<file path="config.mk">
export PLATFORM = asap7
export DESIGN_NAME = pattern_history_predictor
export DESIGN_NICKNAME = d
export VERILOG_FILES = /design/src/rtl/pattern_history_predictor.sv
export SDC_FILE = /design/constraint.sdc
export NUM_CORES = 1
export LEC_CHECK = 0
export BUFFER_PORTS_ARGS = -buffer_cell BUFx2_ASAP7_75t_R
export CORE_ASPECT_RATIO = 2
export CORE_MARGIN = 3
export CORE_UTILIZATION = 47
export CORNER = WC
export CTS_CLUSTER_SIZE = 8
export DETAILED_ROUTE_END_ITERATION = 8
export PLACE_DENSITY_LB_ADDON = 0.05
export RECOVER_POWER = 25
export SLEW_MARGIN = 30
export SYNTH_ARGS = -nofsm -noshare
export SYNTH_HDL_FRONTEND = slang
export SYNTH_SLANG_ARGS = --single-unit
</file>
<file path="constraint.sdc">
# times in ps, capacitances in fF
create_clock -name clk -period 1310 [get_ports clk]
set_input_delay 65.5 -clock clk [delete_from_list [all_inputs] [get_ports clk]]
set_output_delay 65.5 -clock clk [all_outputs]
set_load 0.5 [all_outputs]
</file>
<file path="src/rtl/pattern_history_predictor.sv">
// rtl/pattern_history_predictor.sv - gshare pattern history table with in-order resolve queue
//
// Optional feature macro: PRED_STATS_EN (adds stat_preds / stat_mispreds counters)
//
// Ports:
//   clk             rising-edge clock
//   reset           asynchronous active-high reset
//   bhr_in          [M]        branch history, sampled on request accept
//   req_valid       prediction request
//   req_pc          [PC_BITS]  branch PC, low M bits hashed with bhr_in
//   req_ready       queue not full
//   pred_valid      registered one-cycle prediction pulse
//   pred_taken      predicted direction (valid with pred_valid)
//   pred_index      [M]        table index used (valid with pred_valid)
//   res_valid       resolution of the oldest in-flight branch
//   res_taken       actual outcome (valid with res_valid)
//   mispredict      registered one-cycle pulse on wrong prediction
//   inflight_count  [$clog2(DEPTH+1)] unresolved predictions
//   stat_preds      [16] saturating accepted-request count (PRED_STATS_EN only)
//   stat_mispreds   [16] saturating mispredict count (PRED_STATS_EN only)

module pattern_history_predictor #(
  parameter int M       = 4,
  parameter int PC_BITS = 8,
  parameter int DEPTH   = 4
) (
  input  logic                       clk,
  input  logic                       reset,
  input  logic [M-1:0]               bhr_in,
  input  logic                       req_valid,
  input  logic [PC_BITS-1:0]         req_pc,
  output logic                       req_ready,
  output logic                       pred_valid,
  output logic                       pred_taken,
  output logic [M-1:0]               pred_index,
  input  logic                       res_valid,
  input  logic                       res_taken,
  output logic                       mispredict,
  output logic [$clog2(DEPTH+1)-1:0] inflight_count
`ifdef PRED_STATS_EN
  ,
  output logic [15:0]                stat_preds,
  output logic [15:0]                stat_mispreds
`endif
);

  localparam int TS = 1 << M;
  localparam int PW = $clog2(DEPTH);
  localparam int CW = $clog2(DEPTH + 1);

  // Counter table
  logic [1:0]    ctr_q [TS];
  logic [1:0]    ctr_d [TS];

  // Queue storage and bookkeeping
  logic [M-1:0]  q_idx_q  [DEPTH];
  logic          q_pred_q [DEPTH];
  logic [PW-1:0] wr_ptr_q, wr_ptr_d;
  logic [PW-1:0] rd_ptr_q, rd_ptr_d;
  logic [CW-1:0] count_q,  count_d;

  // Registered outputs
  logic          pred_valid_q, pred_valid_d;
  logic          pred_taken_q, pred_taken_d;
  logic [M-1:0]  pred_index_q, pred_index_d;
  logic          mispredict_q, mispredict_d;

  logic [M-1:0]  idx;
  logic          accept;
  logic          resolve;
  logic [M-1:0]  head_idx;
  logic          head_pred;

  // Upper PC bits do not take part in the hash.
  generate
    if (PC_BITS > M) begin : g_pc_unused
      logic unused_pc_hi;
      assign unused_pc_hi = ^req_pc[PC_BITS-1:M];
    end
  endgenerate

  assign idx       = req_pc[M-1:0] ^ bhr_in;
  // No bypass: a pop in this cycle does not free a slot for a request in this cycle.
  assign req_ready = (count_q < CW'(DEPTH));
  assign accept    = req_valid && req_ready;
  assign resolve   = res_valid && (count_q != '0);
  assign head_idx  = q_idx_q[rd_ptr_q];
  assign head_pred = q_pred_q[rd_ptr_q];

  always_comb begin
    ctr_d        = ctr_q;
    wr_ptr_d     = wr_ptr_q;
    rd_ptr_d     = rd_ptr_q;
    count_d      = count_q;
    pred_valid_d = accept;
    pred_taken_d = pred_taken_q;
    pred_index_d = pred_index_q;
    mispredict_d = 1'b0;

    if (accept) begin
      // Prediction reads ctr_q, so a same-cycle update to the same entry is not seen.
      pred_taken_d = ctr_q[idx][1];
      pred_index_d = idx;
      wr_ptr_d     = wr_ptr_q + PW'(1);
    end

    if (resolve) begin
      rd_ptr_d     = rd_ptr_q + PW'(1);
      mispredict_d = (res_taken != head_pred);
      if (res_taken) begin
        if (ctr_q[head_idx] != 2'b11) begin
          ctr_d[head_idx] = ctr_q[head_idx] + 2'd1;
        end
      end else begin
        if (ctr_q[head_idx] != 2'b00) begin
          ctr_d[head_idx] = ctr_q[head_idx] - 2'd1;
        end
      end
    end

    if (accept && !resolve) begin
      count_d = count_q + CW'(1);
    end else if (!accept && resolve) begin
      count_d = count_q - CW'(1);
    end
  end

  always_ff @(posedge clk or posedge reset) begin
    if (reset) begin
      for (int i = 0; i < TS; i++) begin
        ctr_q[i] <= 2'b01;
      end
      wr_ptr_q     <= '0;
      rd_ptr_q     <= '0;
      count_q      <= '0;
      pred_valid_q <= 1'b0;
      pred_taken_q <= 1'b0;
      pred_index_q <= '0;
      mispredict_q <= 1'b0;
    end else begin
      ctr_q        <= ctr_d;
      wr_ptr_q     <= wr_ptr_d;
      rd_ptr_q     <= rd_ptr_d;
      count_q      <= count_d;
      pred_valid_q <= pred_valid_d;
      pred_taken_q <= pred_taken_d;
      pred_index_q <= pred_index_d;
      mispredict_q <= mispredict_d;
    end
  end

  // Entry payload needs no reset; the pointers and count define validity.
  always_ff @(posedge clk) begin
    if (accept) begin
      q_idx_q[wr_ptr_q]  <= idx;
      q_pred_q[wr_ptr_q] <= ctr_q[idx][1];
    end
  end

  assign pred_valid     = pred_valid_q;
  assign pred_taken     = pred_taken_q;
  assign pred_index     = pred_index_q;
  assign mispredict     = mispredict_q;
  assign inflight_count = count_q;

`ifdef PRED_STATS_EN
  logic [15:0] stat_preds_q, stat_preds_d;
  logic [15:0] stat_mispreds_q, stat_mispreds_d;

  always_comb begin
    stat_preds_d    = stat_preds_q;
    stat_mispreds_d = stat_mispreds_q;
    if (accept && (stat_preds_q != 16'hFFFF)) begin
      stat_preds_d = stat_preds_q + 16'd1;
    end
    if (mispredict_q && (stat_mispreds_q != 16'hFFFF)) begin
      stat_mispreds_d = stat_mispreds_q + 16'd1;
    end
  end

  always_ff @(posedge clk or posedge reset) begin
    if (reset) begin
      stat_preds_q    <= '0;
      stat_mispreds_q <= '0;
    end else begin
      stat_preds_q    <= stat_preds_d;
      stat_mispreds_q <= stat_mispreds_d;
    end
  end

  assign stat_preds    = stat_preds_q;
  assign stat_mispreds = stat_mispreds_q;
`endif

endmodule

</file>
==> results.yml, run 1 <==
clock_tree:
  cts_tree: "built"
  cts_setup_buffers: 0
  clk_pin_slew_worst_paths_ps: 32
  clk_latency_ps: 92
  root_buffer: "BUFx4"
  cts_buffer_depth: 2
  post_cts_resized: 0
  cts_htree_levels: 3
  numClockSinks: 66
  cts_buffers: 9
place:
  gp_congestion: 0.5777
  hpwlAfterDp_um: 1021
  io_buffers: 23
layout:
  area_growth_pct: 10.87
  drive_gt1_share_pct: 39.22
  n_antenna_cell: 0
  nets: 501
min_path:
  min_to: "mispredict"
  whs_path_depth: 3
  min_from: "res_valid"
  hp-class: "in2reg"
route:
  drcViolationCount: 0
  wl_m2_um: 399
  drtIter0Drc: 133
  drt-total-wl_um: 1338
  firstDrtPassIters: 4
  dr_wl_m4_um: 94
  ant_nets: 0
  num_vias: 4165
  wl_m3_um: 779
  wire_per_inst_um: 2.219
  avgViaCountPerCell: 6.907
  top_layer: "M5"
grt:
  first_global_vias: 3952
  grt_max_degree: 26
  grt_pass1_wl_um: 2054
  overflow: 0
  grt_usage_pct: 5.262
die:
  die_w_um: 14.02
  core-area_um2: 125.2
  die-area_um2: 309.2
  rows: 58
  io_pins: 28
  die_h_um: 22.05
  floorplan.initialDensity_pct: 48.35
critical_path:
  crit_required_ps: 1374
  path_cells: "INVx3, AOI211x1, OR4x1, OAI22x1, OA33x2, AND4x2, AO211x2, OA31x2, AO21x2"
  crit_buf_inv: 1
  end_kind: "flop"
  crit_arrival_ps: 909
  r2r_slack_ps: 466
  r2r_start: "rd_ptr_q[1]"
  r2r-end: "ctr_q[19]"
  crit_slowest_cell: "DFFASRHQNx1"
  cpPeakStageDelay_ps: 161
  cp-start-kind: "flop"
  worst-r2r-cell-count: 9
  path_delay_family: "compound AO/OA/AOI/OAI gates"
  critPathKind: "reg2reg"
  cp_num_cells: 9
  crit_path_max_fanout: 24
sta:
  hold_viol_final: 0
  whs_ps: 28.75
  rsz0062_at_grt: "no"
  finalCritPeriodShare_pct: 64.46
  final_max_slew_viol_count: 23
  fin_crit_ps: 844.5
  tns_ps: 0
  max_slew.worst_pin.slew_ps: 327.4
  max_freq_mhz: 1184
  max_slew_margin_pct: -2.297
  setup_violations: 0
  skew_ps: 5.910
logic_synthesis:
  synth_common_cells: "51 x OA21x2, 50 x INVx1, 46 x DFFASRHQNx1, 39 x NAND2x1, 25 x OR3x1"
  synthFlopType: "DFFASRHQNx1"
  netlist_area_um2: 60.51
  yosysMostFrequentCell: "OA21x2"
  ys_seq_area_share_pct: 38.46
  async_flop_share_pct: 69.70
  netlist.area_leader.share_pct: 28.82
  synth_top_area_cell: "DFFASRHQNx1"
  netlist_top_cells_area: "DFFASRHQNx1 29%, DFFHQNx1 9.6%, OA21x2 8.6%"
  synth_cell_types: 39
  yosys_warnings: 1
  ys_seq_elements: 66
  syn-instance-count: 423
  synth_area_per_cell_um2: 0.1430
status:
  status: "finished, violations left"
  violations: "slew limit"
flow_run:
  cap_violations: 0
==> sequential cells by signal, summed over array words and instances (netlist names), 2 cells and up <==
| register | flops |
|---|---|
| wr_ptr_q | 2 |
| inflight_count | 3 |
| pred_index | 4 |
| q_pred_q | 4 |
| rd_ptr_q | 2 |
| q_idx_q | 16 |
| ctr_q | 32 |
==> layout by cell type (no fill, tap or decap), types with 3 or more instances in the layout <==
cell type and n:
OR2x2 8, DFFHQNx1 20, AO21x1 7, XOR2x2 4, TIEHIx1 46, INVx1 50, AOI211x1 11, DFFASRHQNx1 46
OA21x2 51, AO211x2 11, OAI21x1 10, BUFx2 26, OR4x1 14, XNOR2x2 7, NAND2x1 39, OA211x2 22
OR3x1 25, OA31x2 12, AND2x2 14, AND3x1 16, OA33x2 3, BUFx4 9, AO21x2 11, BUFx3 4
==> repair_timing <==
action / 4_1_cts / 5_1_grt
hold buffers: 0 / 1
endpoints found under the setup margin: 0 / 0
hold endpoints to repair: 0 / 1
==> worst max path at each step <==
stage / slack (ps) / to / startpoint
floorplan: 642 / ctr_q[19] / rd_ptr_q[1]
global placement: 397 / ctr_q[19] / rd_ptr_q[1]
detailed placement: 473 / ctr_q[27] / rd_ptr_q[1]
CTS: 469 / ctr_q[19] / rd_ptr_q[1]
global route: 445 / ctr_q[19] / rd_ptr_q[1]
finish: 466 / ctr_q[19] / rd_ptr_q[1]
==> kinds of logic after synthesis <==
| family | count (synthesis) | share of synthesized area (%) |
|---|---|---|
| compound gates | 146 | 32.07 |
| xor+xnor | 11 | 2.916 |
| fa+ha+maj | 1 | 0.3373 |
| buf+inv | 77 | 8.217 |
| flops | 66 | 38.46 |
| other cells | 1 | 0.07229 |
| simple gates | 121 | 17.93 |
==> stage by stage <==
| stage | setup slack, ps | utilization (%) | cell area (um^2) | cells |
|---|---|---|---|---|
| floorplan | 641.9 | - | 62.48 | 468 |
| global placement | 397.0 | 51.95 | 65.01 | 583 |
| detailed placement | 473.1 | 52.23 | 65.36 | 587 |
| CTS | 469.4 | 53.55 | 67.02 | 602 |
| global route | 445.2 | 53.60 | 67.08 | 603 |
| finish | 465.5 | 53.60 | 67.08 | 603 |
==> worst min-delay path: stages <==
cell	delay, ps
BUFx2	23
BUFx2	31
AND4x1	26
==> per-layer routing <==
| layer | track usage, % | vias to the layer above |
|---|---|---|
| M1 | - | 1562 |
| M2 | 8.765 | 2327 |
| M3 | 12.65 | 219 |
| M4 | 1.500 | 57 |
| M5 | 2.253 | 0 |
| M6 | 0 | 0 |
| M7 | 0 | - |
==> final cells by class <==
type / count / area (um^2)
Timing Repair Buffer: 29 / 2.172
Fill cell: 670 / 58.07
Sequential cell: 66 / 23.27
Clock buffer: 12 / 1.400
Inverter: 52 / 2.362
Tie cell: 46 / 2.012
Clock inverter: 3 / 0.2624
Multi-Input combinational cell: 279 / 32.22
Tap cell: 116 / 3.383
Power of run 1 is left out: the tool's default activity adds up to more than one toggle a clock period on the data nets, which glitch-free logic cannot reach.
==> inputs of run 2 (changes only) <==
==> constraint.sdc (replaced) <==
# times in ps, capacitances in fF
create_clock -name clk -period 840 [get_ports clk]
set_input_delay 42 -clock clk [delete_from_list [all_inputs] [get_ports clk]]
set_output_delay 42 -clock clk [all_outputs]
set_load 0.5 [all_outputs]
==> run 2 against run 1 <==
The flow now finishes without violations. Core utilization increased by 0.73 points. Register-to-register slack got worse by 440 ps. Die area unchanged. Non-clock buffer count increased by 10. Cell count increased by 1.8%. Maximum frequency increased by 4.2%. Cell area increased by 1.4%. Setup slack got worse by 440 ps. Clock skew increased by 2.1 ps. Largest cell class unchanged. Critical path type unchanged. Routed wire length increased by 0.90%. Global-route usage about the same.
==> results.yml, run 2 (synthesis results as in run 1) <==
min_path:
  hp-class: "in2reg"
layout:
  n_antenna_cell: 0
  drive_gt1_share_pct: 40.56
  area_growth_pct: 12.39
  nets: 511
  layout_common_cells: "51 x OA21x2, 50 x INVx1, 46 x DFFASRHQNx1, 46 x TIEHIx1, 40 x BUFx2"
  top_register: "ctr_q"
  final_common_cell: "OA21x2"
  reg.largest.list: "ctr_q (32), q_idx_q (16)"
  layoutNonFillerInstCount: 614
  largest_register_ffs: 32
critical_path:
  cp-start-kind: "flop"
  crit_arrival_ps: 874
  critPathKind: "reg2reg"
  end_kind: "flop"
  crit_slowest_cell: "DFFASRHQNx1"
  crit_required_ps: 904
  crit_path_max_fanout: 24
  path_cells: "INVx3, BUFx2, AOI211x1, OR4x1, OAI22x1, OA33x2, AND4x2, AO211x2, OA31x2, AO21x2"
  cpPeakStageDelay_ps: 144
grt:
  grt_usage_pct: 5.279
  grt_pass1_wl_um: 2061
  overflow: 0
  first_global_vias: 3941
  grt_max_degree: 28
die:
  rows: 58
  io_pins: 28
  die_h_um: 22.05
  core-area_um2: 125.2
  floorplan.initialDensity_pct: 48.35
  die_w_um: 14.02
  die-area_um2: 309.2
route:
  drtIter0Drc: 117
  avgViaCountPerCell: 6.966
  ant_nets: 0
  firstDrtPassIters: 4
  drt-total-wl_um: 1350
  wire_per_inst_um: 2.199
  num_vias: 4277
  drcViolationCount: 0
sta:
  max_freq_mhz: 1234
  rsz0062_at_grt: "no"
  tns_ps: 0
  hold_viol_final: 0
  skew_ps: 7.964
  max_slew_margin_pct: 38.15
  max_slew.worst_pin.slew_ps: 197.9
  fin_ws_ps: 29.72
  finalCritPeriodShare_pct: 96.46
  fin_crit_ps: 810.3
  final_max_slew_viol_count: 0
  setup_violations: 0
  whs_ps: 4.795
clock_tree:
  clk_pin_slew_worst_paths_ps: 31
  numClockSinks: 66
  cts_buffer_depth: 2
  clk_latency_ps: 93
  root_buffer: "BUFx4"
  cts_tree: "built"
  cts_htree_levels: 3
  cts_buffers: 9
place:
  io_buffers: 23
  gp_congestion: 0.5854
  dpl_worst_slack_ps: 43.48
  dp_cells: 592
  hpwlAfterDp_um: 1010
flow_run:
  cap_violations: 0
status:
  status: "finished, final reports clean"
## run 2: critical path: cells and delay by family (launching register included)
family / cells / cell delay, ps
flops: 1 / 144
compound gates: 6 / 342
buf+inv: 2 / 116
simple gates: 2 / 167
## run 2: final cells by class
class	instances	area, um^2
Clock buffer	15	1.808
Multi-Input combinational cell	279	32.22
Sequential cell	66	23.27
Tap cell	116	3.383
Timing Repair Buffer	39	2.872
Tie cell	46	2.012
Clock inverter	1	0.07290
Inverter	52	2.362
Fill cell	674	57.15
## run 2: metal layers
metal  wire length, um  global-route usage (%)
M4                 104                   1.680
M7                   0                       0
M3                 774                   12.59
M6                   0                       0
M2                 413                   9.149
M5                  59                   1.817
## run 2: final timing paths
check | start | end | slack, ps | depth (start not counted)
max | rd_ptr_q[1] | ctr_q[17] | 30 | 10
min | res_taken | mispredict | 5 | 3
max reg2reg | rd_ptr_q[1] | ctr_q[17] | 30 | 10
min reg2reg | q_idx_q[1][3] | q_idx_q[1][3] | 96 | 2
max in group asynchronous | reset | ctr_q[14] | 545 | 7
min in group asynchronous | reset | pred_valid | 35 | 5
## run 2: stage by stage
step / util [%] / area [um^2]
floorplan: - / 62.48
global placement: 52.49 / 65.70
detailed placement: 52.49 / 65.70
CTS: 54.11 / 67.72
global route: 54.33 / 68.00
finish: 54.33 / 68.00
## run 2: what timing repair did
item,CTS,global route
setup endpoints to repair,0,0
resized for setup,0,0
endpoints found under the hold margin,16,4
hold buffers,2,2
setup buffers,0,0
Power of run 2 is left out for the same reason.
==> inputs of run 3 (changes only) <==
--- a/config.mk
+++ b/config.mk
@@ -14,6 +14,7 @@
 export DETAILED_ROUTE_END_ITERATION = 8
 export PLACE_DENSITY_LB_ADDON = 0.05
 export RECOVER_POWER = 25
+export REMOVE_ABC_BUFFERS = 1
 export SLEW_MARGIN = 30
 export SYNTH_ARGS = -nofsm -noshare
 export SYNTH_HDL_FRONTEND = slang
==> run 3 against run 2 <==
The flow now finishes with violations (slew limit). Cell area increased by 0.13%. Critical path depth did not move. Cell count shrank 0.49%. Core utilization is 0.070 points higher. Worst hold slack better by 11 ps. Critical path type unchanged.
==> results.yml, run 3 (synthesis results as in run 1) <==
clock_tree:
  cts_buffer_depth: 2
  clk_pin_slew_worst_paths_ps: 36
  root_buffer: "BUFx4"
  cts_tree: "built"
  cts_setup_buffers: 0
  cts_htree_levels: 3
  clk_latency_ps: 92
  cts_buffers: 9
  numClockSinks: 66
die:
  rows: 58
  core-area_um2: 125.2
  die_h_um: 22.05
  die-area_um2: 309.2
  die_w_um: 14.02
  floorplan.initialDensity_pct: 48.35
  io_pins: 28
sta:
  max_slew.worst_pin.slew_ps: 372.1
  final_max_slew_viol_count: 25
  hold_viol_final: 0
  max_freq_mhz: 1275
  rsz0062_at_grt: "no"
  setup_violations: 0
  tns_ps: 0
  finalCritPeriodShare_pct: 93.35
  fin_crit_ps: 784.2
  max_slew_margin_pct: -16.27
  skew_ps: 6.645
grt:
  grt_pass1_wl_um: 2086
  grt_busiest_layer: "M3"
  first_global_vias: 4014
  overflow: 0
  use_m4_pct: 1.911
  grt_max_degree: 25
  grt_usage_pct: 5.362
  m3_usage_pct: 12.80
  grt_use_m2_pct: 8.992
route:
  firstDrtPassIters: 4
  drtIter0Drc: 141
  drt-total-wl_um: 1360
  avgViaCountPerCell: 6.959
  ant_nets: 0
  wire_per_inst_um: 2.226
  num_vias: 4252
  drcViolationCount: 0
critical_path:
  crit_arrival_ps: 849
  crit_required_ps: 904
  cp-start-kind: "flop"
  startpoint: "rd_ptr_q[1]"
  crit_path_max_fanout: 12
  critPathKind: "reg2reg"
  r2r_start: "rd_ptr_q[1]"
  end_kind: "flop"
place:
  hpwlAfterDp_um: 1038
  gp_congestion: 0.5749
  io_buffers: 23
min_path:
  hp-class: "in2reg"
  min_from: "req_valid"
layout:
  area_growth_pct: 12.53
  largest_register_ffs: 32
  nets: 508
  n_antenna_cell: 0
  reg.largest.list: "ctr_q (32), q_idx_q (16)"
  drive_gt1_share_pct: 40.00
  layout_common_cells: "51 x INVx1, 51 x OA21x2, 46 x DFFASRHQNx1, 46 x TIEHIx1, 39 x NAND2x1"
  top_register: "ctr_q"
status:
  status: "finished, violations left"
  violations: "slew limit"
flow_run:
  cap_violations: 0
[run 3: changes by cell type in the layout (fill, tap and decap cells not counted)]
| cell | before | now |
|---|---|---|
| INVx6 | 0 | 1 |
| INVx3 | 2 | 4 |
| BUFx5 | 0 | 1 |
| BUFx24 | 1 | 2 |
| BUFx4f | 2 | 0 |
| BUFx3 | 2 | 0 |
| BUFx2 | 40 | 35 |
| INVx1 | 50 | 51 |
[run 3: final cells by class]
cell class / instances / area (um^2)
Tie cell: 46 / 2.012
Tap cell: 116 / 3.383
Clock buffer: 11 / 1.793
Fill cell: 695 / 57.07
Clock inverter: 5 / 0.3791
Inverter: 52 / 2.362
Sequential cell: 66 / 23.27
Multi-Input combinational cell: 279 / 32.22
Timing Repair Buffer: 36 / 2.668
[run 3: path summary, 6_finish.rpt]
check                                         end  slack (ps)  depth (start not counted)
worst max-delay path                     ctr_q[5]          56                         10
worst min-delay path            inflight_count[2]          16                          3
worst max register to register           ctr_q[5]          56                         10
worst min register to register      q_idx_q[0][2]          96                          2
max in group asynchronous               ctr_q[28]         484                          4
min in group asynchronous       inflight_count[2]          62                          3
[run 3: worst max-delay path: stages (launching register included)]
cell         delay (ps)
DFFASRHQNx1         135
BUFx2                67
AND2x2               40
AOI211x1             25
OR4x1               116
OAI22x1              37
OA33x2               57
AND4x2               66
AO21x1              105
OR2x2                69
OA21x2               32
[run 3: what timing repair did]
action	CTS	global route
gates resized for setup	0	0
hold buffers	4	0
hold endpoints to repair	15	0
[run 3: stage by stage]
stage	utilization [%]	instance area, um^2	hold WS, ps	setup slack [ps]	std cells
CTS	54.42	68.10	11.71	56.57	611
global route	54.40	68.09	8.942	27.74	611
finish	54.40	68.09	15.60	55.85	611
global placement	52.45	65.64	78.41	68.81	591
detailed placement	52.45	65.64	78.27	63.38	591
floorplan	-	59.87	43.06	42.78	443
[run 3: layer usage]
layer / part of all wire, % / wire length [um]
M2: 31 / 419
M3: 58 / 785
M4: 7.2 / 98
M5: 4.2 / 57
M6: 0 / 0
M7: 0 / 0
Power of run 3 is left out for the same reason.
